--- src/rtl/motoro3_pkg.sv ---
// Shared definitions for the motoro3 front-panel command path: default
// timing constants, the auto-repeat FSM state type and a counter-width helper.
package motoro3_pkg;

  // 10 MHz clock: 1 ms debounce, 0.5 s first repeat, 0.1 s repeat period.
  localparam int DEB_CYC_DEF = 10000;
  localparam int RPT_DLY_DEF = 5000000;
  localparam int RPT_PER_DEF = 1000000;

  typedef enum logic [1:0] {
    IDLE     = 2'd0,
    HOLD_DLY = 2'd1,
    REPEAT   = 2'd2
  } rptState_t;

  // Bits needed to hold maxVal itself, so a counter loaded with it never wraps.
  function automatic int cntWidth(input int maxVal);
    return (maxVal < 2) ? 1 : $clog2(maxVal + 1);
  endfunction

endpackage

--- src/rtl/motoro3_cmd_cond_if.sv ---
// Front-panel bundle: raw buttons in, conditioned motoro3_top commands out.
// The panel side uses master, the conditioner uses slave.
interface motoro3_cmd_cond_if;

  logic btnStart;
  logic btnStop;
  logic btnInv;
  logic btnInc;
  logic btnDec;

  logic m3start;
  logic m3forceStop;
  logic m3invRotate;
  logic m3freqINC;
  logic m3freqDEC;

  modport master (
    output btnStart, btnStop, btnInv, btnInc, btnDec,
    input  m3start, m3forceStop, m3invRotate, m3freqINC, m3freqDEC
  );

  modport slave (
    input  btnStart, btnStop, btnInv, btnInc, btnDec,
    output m3start, m3forceStop, m3invRotate, m3freqINC, m3freqDEC
  );

endinterface

--- src/rtl/motoro3_debounce.sv ---
// One button: 2-flop synchroniser followed by a counting debouncer.
// deb changes after DEB_CYC consecutive synced samples that differ from it;
// rise/fall are one-cycle pulses aligned with the deb change.
module motoro3_debounce
  import motoro3_pkg::*;
#(
  parameter int DEB_CYC = DEB_CYC_DEF
) (
  input  logic clk,
  input  logic rst,
  input  logic btn,
  output logic deb,
  output logic rise,
  output logic fall
);

  localparam int              CW   = cntWidth(DEB_CYC - 1);
  localparam logic [CW-1:0]   LAST = CW'(DEB_CYC - 1);

  logic [1:0]    sync;
  logic [CW-1:0] cnt;

  // Synchronise, then accept a new level only after an unbroken run of samples.
  // NOTE: sequential state uses <= so every flop samples pre-edge values;
  // blocking here would let sync[1] see this cycle's sync[0].
  always_ff @(posedge clk) begin
    if (rst) begin
      sync <= '0;
      cnt  <= '0;
      deb  <= 1'b0;
      rise <= 1'b0;
      fall <= 1'b0;
    end else begin
      sync <= {sync[0], btn};
      rise <= 1'b0;
      fall <= 1'b0;
      if (sync[1] == deb) begin
        cnt <= '0;
      end else if (cnt == LAST) begin
        cnt  <= '0;
        deb  <= sync[1];
        rise <= sync[1];
        fall <= ~sync[1];
      end else begin
        cnt <= cnt + CW'(1);
      end
    end
  end

endmodule

--- src/rtl/motoro3_cmd_cond.sv ---
// Front-panel command conditioner for motoro3_top. Debounces five buttons and
// turns them into start/step pulses, a stop level and a direction toggle.
// Stop dominates everything except the direction toggle; INC dominates DEC.
// Build option M3CMD_AUTOREPEAT_EN adds hold-to-repeat on the INC/DEC buttons;
// without it each press gives exactly one step pulse.
module motoro3_cmd_cond
  import motoro3_pkg::*;
#(
  parameter int DEB_CYC = DEB_CYC_DEF,
  parameter int RPT_DLY = RPT_DLY_DEF,
  parameter int RPT_PER = RPT_PER_DEF
) (
  input logic               clk,
  input logic               rst,
  motoro3_cmd_cond_if.slave bus
);

  // Button slots in the debounce vectors.
  localparam int START = 0;
  localparam int STOP  = 1;
  localparam int INV   = 2;
  localparam int INC   = 3;
  localparam int DEC   = 4;

  // Step channels.
  localparam int CH_INC = 0;
  localparam int CH_DEC = 1;

  logic [4:0] rawBtn;
  logic [4:0] deb;
  logic [4:0] rise;
  logic [4:0] fall;

  assign rawBtn = {bus.btnDec, bus.btnInc, bus.btnInv, bus.btnStop, bus.btnStart};

  for (genvar i = 0; i < 5; i++) begin : gDeb
    motoro3_debounce #(.DEB_CYC(DEB_CYC)) uDeb (
      .clk  (clk),
      .rst  (rst),
      .btn  (rawBtn[i]),
      .deb  (deb[i]),
      .rise (rise[i]),
      .fall (fall[i])
    );
  end

  // Debounce outputs with no consumer here, gathered so they read as intentional.
  logic unusedDeb;
  assign unusedDeb = ^{deb[START], deb[INV], rise[STOP],
                       fall[START], fall[STOP], fall[INV], fall[DEC]};

  // Per-channel step control. Releasing INC while DEC is still held counts as
  // a fresh DEC press, so DEC takes over without needing a re-press.
  logic [1:0] press;
  logic [1:0] held;
  logic [1:0] forceIdle;
  logic [1:0] pulse;

  assign press     = {rise[DEC] | (fall[INC] & deb[DEC]), rise[INC]};
  assign held      = {deb[DEC], deb[INC]};
  assign forceIdle = {deb[STOP] | deb[INC], deb[STOP]};

`ifdef M3CMD_AUTOREPEAT_EN
  localparam int            CW       = cntWidth((RPT_DLY > RPT_PER) ? RPT_DLY : RPT_PER);
  localparam logic [CW-1:0] DLY_LOAD = CW'(RPT_DLY);
  localparam logic [CW-1:0] PER_LOAD = CW'(RPT_PER);

  rptState_t     state     [2];
  rptState_t     stateNext [2];
  logic [CW-1:0] cnt       [2];
  logic [CW-1:0] cntNext   [2];

  // Repeat FSM state and countdown registers; reset cancels any pending repeat.
  always_ff @(posedge clk) begin
    for (int i = 0; i < 2; i++) begin
      if (rst) begin
        state[i] <= IDLE;
        cnt[i]   <= '0;
      end else begin
        state[i] <= stateNext[i];
        cnt[i]   <= cntNext[i];
      end
    end
  end

  // Next state, counter load/decrement and step pulse per channel.
  // NOTE: every output of this block gets a default first, so no path can
  // leave one unassigned and infer a latch.
  always_comb begin
    for (int i = 0; i < 2; i++) begin
      stateNext[i] = state[i];
      cntNext[i]   = cnt[i];
      pulse[i]     = 1'b0;
      if (forceIdle[i] || !held[i]) begin
        stateNext[i] = IDLE;
        cntNext[i]   = '0;
      end else begin
        case (state[i])
          IDLE: begin
            if (press[i]) begin
              pulse[i]     = 1'b1;
              cntNext[i]   = DLY_LOAD;
              stateNext[i] = HOLD_DLY;
            end
          end
          HOLD_DLY: begin
            if (cnt[i] == CW'(1)) begin
              pulse[i]     = 1'b1;
              cntNext[i]   = PER_LOAD;
              stateNext[i] = REPEAT;
            end else begin
              cntNext[i] = cnt[i] - CW'(1);
            end
          end
          REPEAT: begin
            if (cnt[i] == CW'(1)) begin
              pulse[i]   = 1'b1;
              cntNext[i] = PER_LOAD;
            end else begin
              cntNext[i] = cnt[i] - CW'(1);
            end
          end
          default: begin
            stateNext[i] = IDLE;
            cntNext[i]   = '0;
          end
        endcase
      end
    end
  end
`else
  // Press events are already single-cycle, so one pulse per press needs no
  // state: the channel simply stays idle until the next debounced press.
  assign pulse = press & held & ~forceIdle;
`endif

  // Registered command outputs toward motoro3_top.
  always_ff @(posedge clk) begin
    if (rst) begin
      bus.m3start     <= 1'b0;
      bus.m3forceStop <= 1'b0;
      bus.m3invRotate <= 1'b0;
      bus.m3freqINC   <= 1'b0;
      bus.m3freqDEC   <= 1'b0;
    end else begin
      bus.m3start     <= rise[START] & ~deb[STOP];
      bus.m3forceStop <= deb[STOP];
      if (rise[INV]) begin
        bus.m3invRotate <= ~bus.m3invRotate;
      end
      bus.m3freqINC   <= pulse[CH_INC];
      bus.m3freqDEC   <= pulse[CH_DEC];
    end
  end

endmodule
--- src/flat_wrapper.sv ---
// flat-port wrapper written by rule: the top's interface ports become plain ports
module motoro3_cmd_cond_flat import motoro3_pkg::*;
#(
  parameter int DEB_CYC = DEB_CYC_DEF,
  parameter int RPT_DLY = RPT_DLY_DEF,
  parameter int RPT_PER = RPT_PER_DEF
)
  (clk, rst, bus_btnStart, bus_btnStop, bus_btnInv, bus_btnInc, bus_btnDec, bus_m3start, bus_m3forceStop, bus_m3invRotate, bus_m3freqINC, bus_m3freqDEC);
  motoro3_cmd_cond_if bus_i ();
  input logic clk;
  input logic rst;
  input wire logic [$bits(bus_i.btnStart)-1:0] bus_btnStart;
  input wire logic [$bits(bus_i.btnStop)-1:0] bus_btnStop;
  input wire logic [$bits(bus_i.btnInv)-1:0] bus_btnInv;
  input wire logic [$bits(bus_i.btnInc)-1:0] bus_btnInc;
  input wire logic [$bits(bus_i.btnDec)-1:0] bus_btnDec;
  output wire logic [$bits(bus_i.m3start)-1:0] bus_m3start;
  output wire logic [$bits(bus_i.m3forceStop)-1:0] bus_m3forceStop;
  output wire logic [$bits(bus_i.m3invRotate)-1:0] bus_m3invRotate;
  output wire logic [$bits(bus_i.m3freqINC)-1:0] bus_m3freqINC;
  output wire logic [$bits(bus_i.m3freqDEC)-1:0] bus_m3freqDEC;
  assign bus_i.btnStart = bus_btnStart;
  assign bus_i.btnStop = bus_btnStop;
  assign bus_i.btnInv = bus_btnInv;
  assign bus_i.btnInc = bus_btnInc;
  assign bus_i.btnDec = bus_btnDec;
  assign bus_m3start = bus_i.m3start;
  assign bus_m3forceStop = bus_i.m3forceStop;
  assign bus_m3invRotate = bus_i.m3invRotate;
  assign bus_m3freqINC = bus_i.m3freqINC;
  assign bus_m3freqDEC = bus_i.m3freqDEC;
  motoro3_cmd_cond #(.DEB_CYC(DEB_CYC), .RPT_DLY(RPT_DLY), .RPT_PER(RPT_PER)) u_core (.clk(clk), .rst(rst), .bus(bus_i));
endmodule
--- config.mk ---
export PLATFORM = ihp-sg13g2
export DESIGN_NAME = motoro3_cmd_cond_flat
export DESIGN_NICKNAME = d
export VERILOG_FILES = /design/src/rtl/motoro3_pkg.sv /design/src/rtl/motoro3_cmd_cond_if.sv /design/src/rtl/motoro3_debounce.sv /design/src/rtl/motoro3_cmd_cond.sv /design/src/flat_wrapper.sv
export SDC_FILE = /design/constraint.sdc
export NUM_CORES = 1
export LEC_CHECK = 0
export BUFFER_PORTS_ARGS = -buffer_cell sg13g2_buf_2
export CAP_MARGIN = 20
export CORE_MARGIN = 20
export CORE_UTILIZATION = 35
export DETAILED_ROUTE_END_ITERATION = 7
export PLACE_DENSITY = 0.61
export SLEW_MARGIN = 20
export SYNTH_ARGS = -nofsm -noshare
export SYNTH_HDL_FRONTEND = slang
export SYNTH_SLANG_ARGS = --single-unit
--- constraint.sdc ---
create_clock -name clk -period 1.78 [get_ports clk]
set_input_delay 0.089 -clock clk [delete_from_list [all_inputs] [get_ports clk]]
set_output_delay 0.089 -clock clk [all_outputs]
set_load 0.005 [all_outputs]
==> results of run 1 <==
[logic make-up (layout without fill, tap and decap cells)]
logic type,Yosys count,after routing
other cells,1,95
xor+xnor,71,71
buf+inv,50,61
simple gates,225,225
flops,95,95
compound gates,15,15
[registers in the layout, summed over array words and instances (netlist names)]
name                    flops
u_core.gDeb.uDeb.cnt       70
u_core.gDeb.uDeb.sync      10
u_core.gDeb.uDeb.deb        5
u_core.gDeb.uDeb.rise       4
u_core.bus.m3forceStop      1
u_core.bus.m3freqDEC        1
u_core.bus.m3freqINC        1
u_core.bus.m3invRotate      1
u_core.bus.m3start          1
u_core.gDeb.uDeb.fall       1
[routing by layer]
layer / wire length (um) / GRT usage [%] / share of wire [%]
Metal4: 49 / 0 / 0.48
Metal3: 4245 / 6.001 / 42
Metal5: 0 / 0 / 0
Metal2: 5835 / 10.93 / 58
[metrics by stage]
step | area [um2] | hold slack, ns
CTS | 9627 | 0.2506
finish | 9627 | 0.2572
global placement | 8758 | 0.2431
global route | 9627 | 0.2618
detailed placement | 8758 | 0.2446
floorplan | 8912 | 0.1791
[final timing paths]
path	slack [ns]	end	cells after the start	startpoint
max	0.50	u_core.gDeb[1].uDeb.cnt[8]$_SDFF_PP0_	5	u_core.gDeb[1].uDeb.cnt[8]$_SDFF_PP0_
min	0.26	u_core.gDeb[4].uDeb.sync[1]$_SDFF_PP0_	1	u_core.gDeb[4].uDeb.sync[0]$_SDFF_PP0_
max reg2reg	0.50	u_core.gDeb[1].uDeb.cnt[8]$_SDFF_PP0_	5	u_core.gDeb[1].uDeb.cnt[8]$_SDFF_PP0_
min reg2reg	0.26	u_core.gDeb[4].uDeb.sync[1]$_SDFF_PP0_	1	u_core.gDeb[4].uDeb.sync[0]$_SDFF_PP0_
[final cells by class]
type | count | area share [%]
multi-input cells | 311 | 32.83
repair buffers | 28 | 2.978
clock inverters | 1 | 0.05654
tie cells | 95 | 7.162
inverters | 15 | 0.8481
clock buffers | 17 | 7.784
flip-flops and latches | 95 | 48.34
[where the power goes]
part / internal, mW / switching, mW
registers: 2.90 / 0.00618
logic: 0.0249 / 0.0414
clock network: 1.35 / 0.619
[worst reg2reg max path, delay by kind of cell (launching register included)]
family | cells | stage delay, ns
AO/OA/AOI/OAI | 1 | 0.21
buffers and inverters | 1 | 0.17
flip-flops | 1 | 0.21
AND/OR/NAND/NOR | 3 | 0.57
[cells in the final DEF, fill, tap and decap left out, drive strengths merged]
cell and n:
a21o 4, a21oi 5, and2 1, and3 2, and4 9, buf 38
dfrbpq 95, dlygate4sd3 7, inv 16, nand2 21, nand2b 12, nand3 23
nand4 15, nor2 85, nor2b 13, nor3 21, nor4 17, o21ai 6
or2 3, or3 1, or4 2, tiehi 95, xnor2 45, xor2 26
[repair_timing]
| action | 4_1_cts | 5_1_grt |
|---|---|---|
| setup buffers | 0 | 0 |
| hold buffers | 7 | 0 |
| hold endpoints to repair | 7 | 0 |
==> impl_metrics.json, run 1 <==
{
  "run_status": "finished, violations left",
  "violations": "fanout limit",
  "min_period_over_period_pct": 71.95,
  "cts_tree": "done",
  "route.detailed.drc": 0,
  "fin_cells": 562,
  "finalPower_mw": 4.942,
  "slew_violations": 0,
  "diodes": 0,
  "max_slew.worst_pin.slew_ns": 0.3772,
  "core_region_area_um2": 22570,
  "avgSynthCellArea_um2": 18.01,
  "synth_xor_area_share_pct": 12.52,
  "rows": 39,
  "grt_max_degree": 17,
  "ys_types": 27,
  "rsz0062_at_grt": "false",
  "hp-class": "register to register",
  "dpl.cell_count": 537,
  "yosys_warnings": 1,
  "fin_ws_ns": 0.4992,
  "drv_fanout": 1,
  "fmax_mhz": 780.8,
  "drt-pass1-iter-count": 4,
  "routed_wl_um": 10130,
  "grt_usage_pct": 4.095,
  "final_antenna_net_count": 0,
  "cp_slowest_cell": "nor4_1",
  "initial_core_util_pct": 36.46,
  "clock_sinks": 95,
  "drt_iter0_markers": 87,
  "gr-total-overflow": 0,
  "synthMuxAreaShare_pct": 0,
  "cp_top_family": "simple AND/OR/NAND/NOR gates",
  "clk_pin_slew_ns": 0.03,
  "fp.dieArea_um2": 37380,
  "pre_cts_slack_ns": 0.5083,
  "die_x_um": 193.3,
  "root_buffer": "buf_8",
  "power_density_nw_per_um2": 513.4,
  "skew_ns": 0.004910,
  "min_period_ns": 1.281,
  "worstPathMaxFanout": 8,
  "fill_cells": 1323,
  "critPathBufInv": 1,
  "crit_type": "register to register",
  "grt_pass1_vias": 3149,
  "via_per_inst": 5.285,
  "synthToLayoutAreaGrowth_pct": 16.98,
  "synth_top_area_share_pct": 56.55,
  "slowest_delay_ns": 0.32,
  "critPathRequiredTime_ns": 1.96,
  "p_leak_nw": 858.3,
  "grt_pass1_wl_um": 17630,
  "clk-insertion-delay-late_ns": 0.30,
  "numCtsBuffers": 17,
  "synth_compound_area_share_pct": 1.830,
  "synth.most_common_cell": "dfrbpq_1",
  "slew_headroom_pct": 84.96,
  "synth_common_cells": "dfrbpq_1 (95), nor2_1 (85), xnor2_1 (45)",
  "yosys-top-cells-area": "dfrbpq_1 (57%), xnor2_1 (7.9%), nor2_1 (7.5%), xor2_1 (4.6%), nand3_1 (2.5%)",
  "worst_setup_path_start_kind": "register",
  "cts-htree-levels": 4,
  "synth_ff_type": "dfrbpq_1",
  "synth-simple-area-share_pct": 24.05,
  "num_vias": 2970,
  "yosysTopAreaCell": "dfrbpq_1",
  "vdd.ir_drop.worst_mv": 8.044,
  "drive_above_1_share_pct": 5.160,
  "io_pins": 12,
  "ys_ff_latch": 95,
  "post_drt_wl_per_cell_um": 18.02,
  "gp_congestion": 0.4624,
  "worstPathArrival_ns": 1.46,
  "netlist_instances": 457,
  "setup_tns_ns": 0,
  "port_buffers": 11,
  "post_cts_resized": 0,
  "drv_cap": 0,
  "fin_nets": 570,
  "cts_buffer_depth": 2,
  "setup_violations": 0,
  "path_cells": "nand3_1 -> nor4_1 -> a21o_1 -> buf_1 -> nor2_1",
  "critPathCaptureType": "register",
  "fin_util_pct": 42.65,
  "synth_comb_area_leader": "simple AND/OR/NAND/NOR gates",
  "ys_seq_area_share_pct": 56.55,
  "regArea_um2": 4654,
  "finalHoldViolCount": 0,
  "multi_input_area_um2": 3161,
  "taps": 0,
  "die_h_um": 193.3,
  "netlist_area_um2": 8230,
  "antenna_found_initial": 0,
  "dpl.hpwl_um": 7278
}
Power figures use the tool's default switching activity.
==> inputs of run 2 (changes only) <==
==> constraint.sdc (replaced) <==
create_clock -name clk -period 1.2 [get_ports clk]
set_input_delay 0.06 -clock clk [delete_from_list [all_inputs] [get_ports clk]]
set_output_delay 0.06 -clock clk [all_outputs]
set_load 0.005 [all_outputs]
==> run 2 against run 1 <==
The run still ends with fanout limit unresolved. Global-route usage increased by 0.063 points. Clock skew decreased by 0.0017 ns. Core utilization increased by 0.78 points. Clock power increased by 48%. Setup slack got worse by 0.37 ns. Clock-buffer cell count unchanged.
==> impl_metrics.json, run 2 (synthesis results as in run 1) <==
{
  "routed_wl_um": 10450,
  "die_h_um": 193.3,
  "grt_usage_pct": 4.158,
  "final_antenna_net_count": 0,
  "worst_setup_path_start_kind": "register",
  "max_slew.worst_pin.slew_ns": 0.2181,
  "drt_iter0_markers": 97,
  "die_x_um": 193.3,
  "grt_max_degree": 17,
  "rr_endpoint": "u_core.gDeb[0].uDeb.cnt[5]$_SDFF_PP0_",
  "slew_headroom_pct": 91.30,
  "root_buffer": "buf_8",
  "min_period_ns": 1.066,
  "critPathRequiredTime_ns": 1.38,
  "grt_pass1_wl_um": 17780,
  "cp_slowest_cell": "and4_1",
  "setup_tns_ns": 0,
  "vdd.ir_drop.worst_mv": 14.00,
  "critPathCaptureType": "register",
  "rsz0062_at_grt": "false",
  "drt-pass1-iter-count": 4,
  "min_period_over_period_pct": 88.86,
  "place_area_um2": 8936,
  "run_status": "finished, violations left",
  "numCtsBuffers": 17,
  "startpoint": "u_core.gDeb[0].uDeb.cnt[1]$_SDFF_PP0_",
  "synthToLayoutAreaGrowth_pct": 19.11,
  "drv_cap": 0,
  "core_region_area_um2": 22570,
  "crit_type": "register to register",
  "largest_register": "u_core.gDeb.uDeb.cnt",
  "power_density_nw_per_um2": 748.0,
  "clock_sinks": 95,
  "gr-total-overflow": 0,
  "finalHoldViolCount": 0,
  "antenna_found_initial": 0,
  "cts_tree": "done",
  "drv_fanout": 1,
  "worstPathMaxFanout": 6,
  "port_buffers": 11,
  "grt_pass1_vias": 3172,
  "violations": "fanout limit",
  "reg2reg_from": "u_core.gDeb[0].uDeb.cnt[1]$_SDFF_PP0_",
  "p_leak_nw": 840.4,
  "slew_violations": 0,
  "setup_violations": 0,
  "pre_cts_slack_ns": 0.09512,
  "reg_top3": "u_core.gDeb.uDeb.cnt x70, u_core.gDeb.uDeb.sync x10, u_core.gDeb.uDeb.deb x5",
  "drive_above_1_share_pct": 5.641,
  "fmax_mhz": 937.8,
  "r2r_slack_ns": 0.13,
  "dpl.hpwl_um": 7842,
  "final_cell_area_um2": 9803,
  "fin_ws_ns": 0.1336,
  "slowest_delay_ns": 0.24,
  "taps": 0,
  "fin_util_pct": 43.43,
  "hp-class": "input port to register",
  "fp.dieArea_um2": 37380,
  "initial_core_util_pct": 36.46,
  "diodes": 0,
  "route.detailed.drc": 0,
  "clk_pin_slew_ns": 0.03,
  "regArea_um2": 4654,
  "num_vias": 3026,
  "clk-insertion-delay-late_ns": 0.30,
  "io_pins": 12,
  "largest_reg_flops": 70,
  "cts-htree-levels": 4,
  "gp_congestion": 0.4629,
  "worstPathArrival_ns": 1.24,
  "multi_input_area_um2": 3161,
  "holdPathStages": 3,
  "fin_nets": 593,
  "endpoint": "u_core.gDeb[0].uDeb.cnt[5]$_SDFF_PP0_",
  "post_drt_wl_per_cell_um": 17.86,
  "final_cell_mix": "dfrbpq_1 (95), tiehi (95), nor2_1 (85)",
  "rows": 39,
  "reg2reg_depth": 5,
  "path_cells": "and4_1 -> nand2_1 -> o21ai_1 -> buf_1 -> nor2_1",
  "fill_cells": 1354,
  "via_per_inst": 5.173,
  "finalPower_mw": 7.333,
  "skew_ns": 0.003174,
  "cts_buffer_depth": 2
}
## run 2: cell count changes in the layout (fill, tap and decap cells not counted)
| cell | change |
|---|---|
| buf_8 | +1 |
| buf_2 | +2 |
| buf_4 | +1 |
| buf_1 | +21 |
| dlygate4sd3_1 | -2 |
## run 2: power breakdown
| group | total, mW | internal, mW | switching, mW |
|---|---|---|---|
| sequential | 4.32 | 4.31 | 0.00840 |
| combinational | 0.100 | 0.0373 | 0.0630 |
| clock | 2.92 | 2.00 | 0.920 |
## run 2: per-layer routing
layer	up-vias	GRT usage (%)	wire length, um
Metal4	2	0	90
Metal3	24	6.498	4285
Metal2	1265	10.58	6063
Metal1	1735	-	-
Metal5	-	0	7
## run 2: worst max-delay path: cells and delay by family (launching register included)
family                 cells  cell delay (ns)
buffers and inverters      1             0.17
and+or+nand+nor            3             0.42
DFF                        1             0.22
AOI/OAI and AO/OA          1             0.13
## run 2: how the worst min path moves through the flow
stage                       startpoint                                endpoint
after global placement      bus_btnInv  u_core.gDeb[2].uDeb.sync[0]$_SDFF_PP0_
after floorplan           bus_btnStart  u_core.gDeb[0].uDeb.sync[0]$_SDFF_PP0_
final                              rst  u_core.gDeb[2].uDeb.sync[0]$_SDFF_PP0_
after detailed placement    bus_btnInv  u_core.gDeb[2].uDeb.sync[0]$_SDFF_PP0_
after CTS                          rst  u_core.gDeb[2].uDeb.sync[0]$_SDFF_PP0_
after global routing               rst  u_core.gDeb[2].uDeb.sync[0]$_SDFF_PP0_
## run 2: final cells by class
type                       instances  area share (%)
clock inverter                     1         0.05552
tie                               95           7.033
sequential                        95           47.47
timing repair buffer              51           4.720
multi-input combinational        311           32.24
clock buffer                      17           7.644
inverter                          15          0.8329
## run 2: per-stage QoR
| step | instances | hold slack, ns |
|---|---|---|
| final | 585 | 0.04586 |
| after global routing | 585 | 0.05161 |
| after CTS | 582 | 0.04295 |
| after detailed placement | 559 | 0.2139 |
| after global placement | 559 | 0.2133 |
| after floorplan | 551 | 0.1501 |
## run 2: repair_timing
item | 4_1_cts | 5_1_grt
gates resized for setup | 0 | 1
endpoints found under the setup margin | 0 | 11
hold buffers | 5 | 0
endpoints found under the hold margin | 5 | 0
setup buffers | 0 | 3
==> inputs of run 3 (changes only) <==
==> constraint.sdc (replaced) <==
create_clock -name clk -period 1.2 [get_ports clk]
set_input_delay 0.12 -clock clk [delete_from_list [all_inputs] [get_ports clk]]
set_output_delay 0.12 -clock clk [all_outputs]
set_load 0.005 [all_outputs]
==> run 3 against run 2 <==
The flow still finishes with violations (fanout limit). Combinational power about the same. Sequential share of layout area increased by 0.25 points. Clock skew increased by 0.0037 ns. Design area decreased by 0.52%. Largest power group unchanged. Highest routed layer is now Metal4.
==> impl_metrics.json, run 3 (synthesis results as in run 1) <==
{
  "dpl.hpwl_um": 7497,
  "finalHoldViolCount": 0,
  "power.switching_mw": 0.9798,
  "internal_power_mw": 6.341,
  "post_drt_wl_per_cell_um": 17.31,
  "vdd.ir_drop.worst_mv": 12.84,
  "violations": "fanout limit",
  "dpl.cell_count": 553,
  "fp.dieArea_um2": 37380,
  "io_pins": 12,
  "taps": 0,
  "drv_cap": 0,
  "cts_setup_buffers": 0,
  "drv_fanout": 1,
  "startpoint": "u_core.gDeb[4].uDeb.cnt[0]$_SDFF_PP0_",
  "critPathBufInv": 1,
  "via_per_inst": 5.102,
  "clk_pin_slew_ns": 0.03,
  "reg_top3": "u_core.gDeb.uDeb.cnt x70, u_core.gDeb.uDeb.sync x10, u_core.gDeb.uDeb.deb x5",
  "routed_wl_um": 9971,
  "drive_above_1_share_pct": 5.729,
  "final_cell_area_um2": 9752,
  "slowest_delay_ns": 0.25,
  "skew_ns": 0.006829,
  "place_area_um2": 8914,
  "cts_tree": "done",
  "fill_cells": 1350,
  "rows": 39,
  "initial_core_util_pct": 36.46,
  "num_vias": 2939,
  "clk-insertion-delay-late_ns": 0.30,
  "gr-total-overflow": 0,
  "regArea_um2": 4654,
  "grt_pass1_wl_um": 17240,
  "largest_register": "u_core.gDeb.uDeb.cnt",
  "rsz0062_at_grt": "false",
  "fmax_mhz": 910.4,
  "hp-start": "rst",
  "reg2reg_from": "u_core.gDeb[4].uDeb.cnt[0]$_SDFF_PP0_",
  "finalPower_mw": 7.322,
  "drt_iter0_markers": 94,
  "core_region_area_um2": 22570,
  "setup_violations": 0,
  "run_status": "finished, violations left",
  "cp_slowest_cell": "or4_2",
  "pre_cts_slack_ns": 0.08626,
  "worst_setup_path_start_kind": "register",
  "cp_top_family": "simple AND/OR/NAND/NOR gates",
  "final_antenna_net_count": 0,
  "seq_power_share_pct": 59.0,
  "fin_nets": 584,
  "critPathRequiredTime_ns": 1.37,
  "synthToLayoutAreaGrowth_pct": 18.50,
  "gp_congestion": 0.4629,
  "final_cell_mix": "dfrbpq_1 (95), tiehi (95), nor2_1 (85)",
  "drt-pass1-iter-count": 4,
  "fin_util_pct": 43.20,
  "min_period_over_period_pct": 91.54,
  "port_buffers": 11,
  "slew_violations": 0,
  "power_density_nw_per_um2": 750.7,
  "fin_cells": 576,
  "grt_usage_pct": 3.966,
  "path_cells": "nand4_1 -> or4_2 -> o21ai_1 -> buf_1 -> nor2_1",
  "slew_headroom_pct": 88.55,
  "clock_sinks": 95,
  "clock_power_share_pct": 39.7,
  "die_x_um": 193.3,
  "worstPathMaxFanout": 6,
  "fin_ws_ns": 0.1015,
  "numCtsBuffers": 17,
  "largest_reg_flops": 70,
  "grt_max_degree": 17,
  "setup_tns_ns": 0,
  "multi_input_area_um2": 3162,
  "cts_buffer_depth": 2,
  "worstPathArrival_ns": 1.27,
  "hp-class": "input port to register",
  "critPathCaptureType": "register",
  "root_buffer": "buf_8",
  "diodes": 0,
  "max_slew.worst_pin.slew_ns": 0.2871,
  "p_leak_nw": 843.5,
  "cts-htree-levels": 4,
  "min_period_ns": 1.098,
  "crit_type": "register to register",
  "holdWs_ns": 0.01006,
  "antenna_found_initial": 0,
  "grt_pass1_vias": 3059,
  "die_h_um": 193.3,
  "route.detailed.drc": 0,
  "combPwrFrac_pct": 1.4,
  "switching_share_pct": 13.38
}
==> run 3: power by group through the flow <==
stage / Clock (mW) / Combinational (mW) / Sequential, mW
floorplan: 0 / 0.0744 / 4.35
global placement: 0 / 0.0856 / 4.35
detailed placement: 0 / 0.0867 / 4.36
CTS: 2.98 / 0.0972 / 4.32
global route: 3.09 / 0.115 / 4.31
finish: 2.91 / 0.0996 / 4.32
==> run 3: repair_timing <==
action	4_1_cts	5_1_grt
endpoints found under the setup margin	0	6
hold endpoints to repair	5	0
gates resized for setup	0	1
hold buffers	5	0
==> run 3: metal layers <==
metal	track usage (%)	routed length, um	up-vias
Metal1	-	-	1716
Metal2	9.971	5686	1207
Metal3	6.292	4219	16
Metal4	0	65	0
Metal5	0	0	-
==> run 3: cell type report <==
type                            instances  area share [%]
Sequential cell                        95           47.72
Tie cell                               95           7.070
Clock buffer                           17           7.684
Clock inverter                          1         0.05581
Inverter                               15          0.8372
Timing Repair Buffer                   42           4.205
Multi-Input combinational cell        311           32.43
==> run 3: final timing paths <==
check                                                         endpoint  slack [ns]  cells past startpoint
worst max-delay path             u_core.gDeb[4].uDeb.cnt[4]$_SDFF_PP0_        0.10                      5
worst min-delay path              u_core.gDeb[3].uDeb.deb$_SDFFE_PP0P_        0.01                      2
worst max register to register   u_core.gDeb[4].uDeb.cnt[4]$_SDFF_PP0_        0.10                      5
worst min register to register  u_core.gDeb[0].uDeb.sync[1]$_SDFF_PP0_        0.26                      1
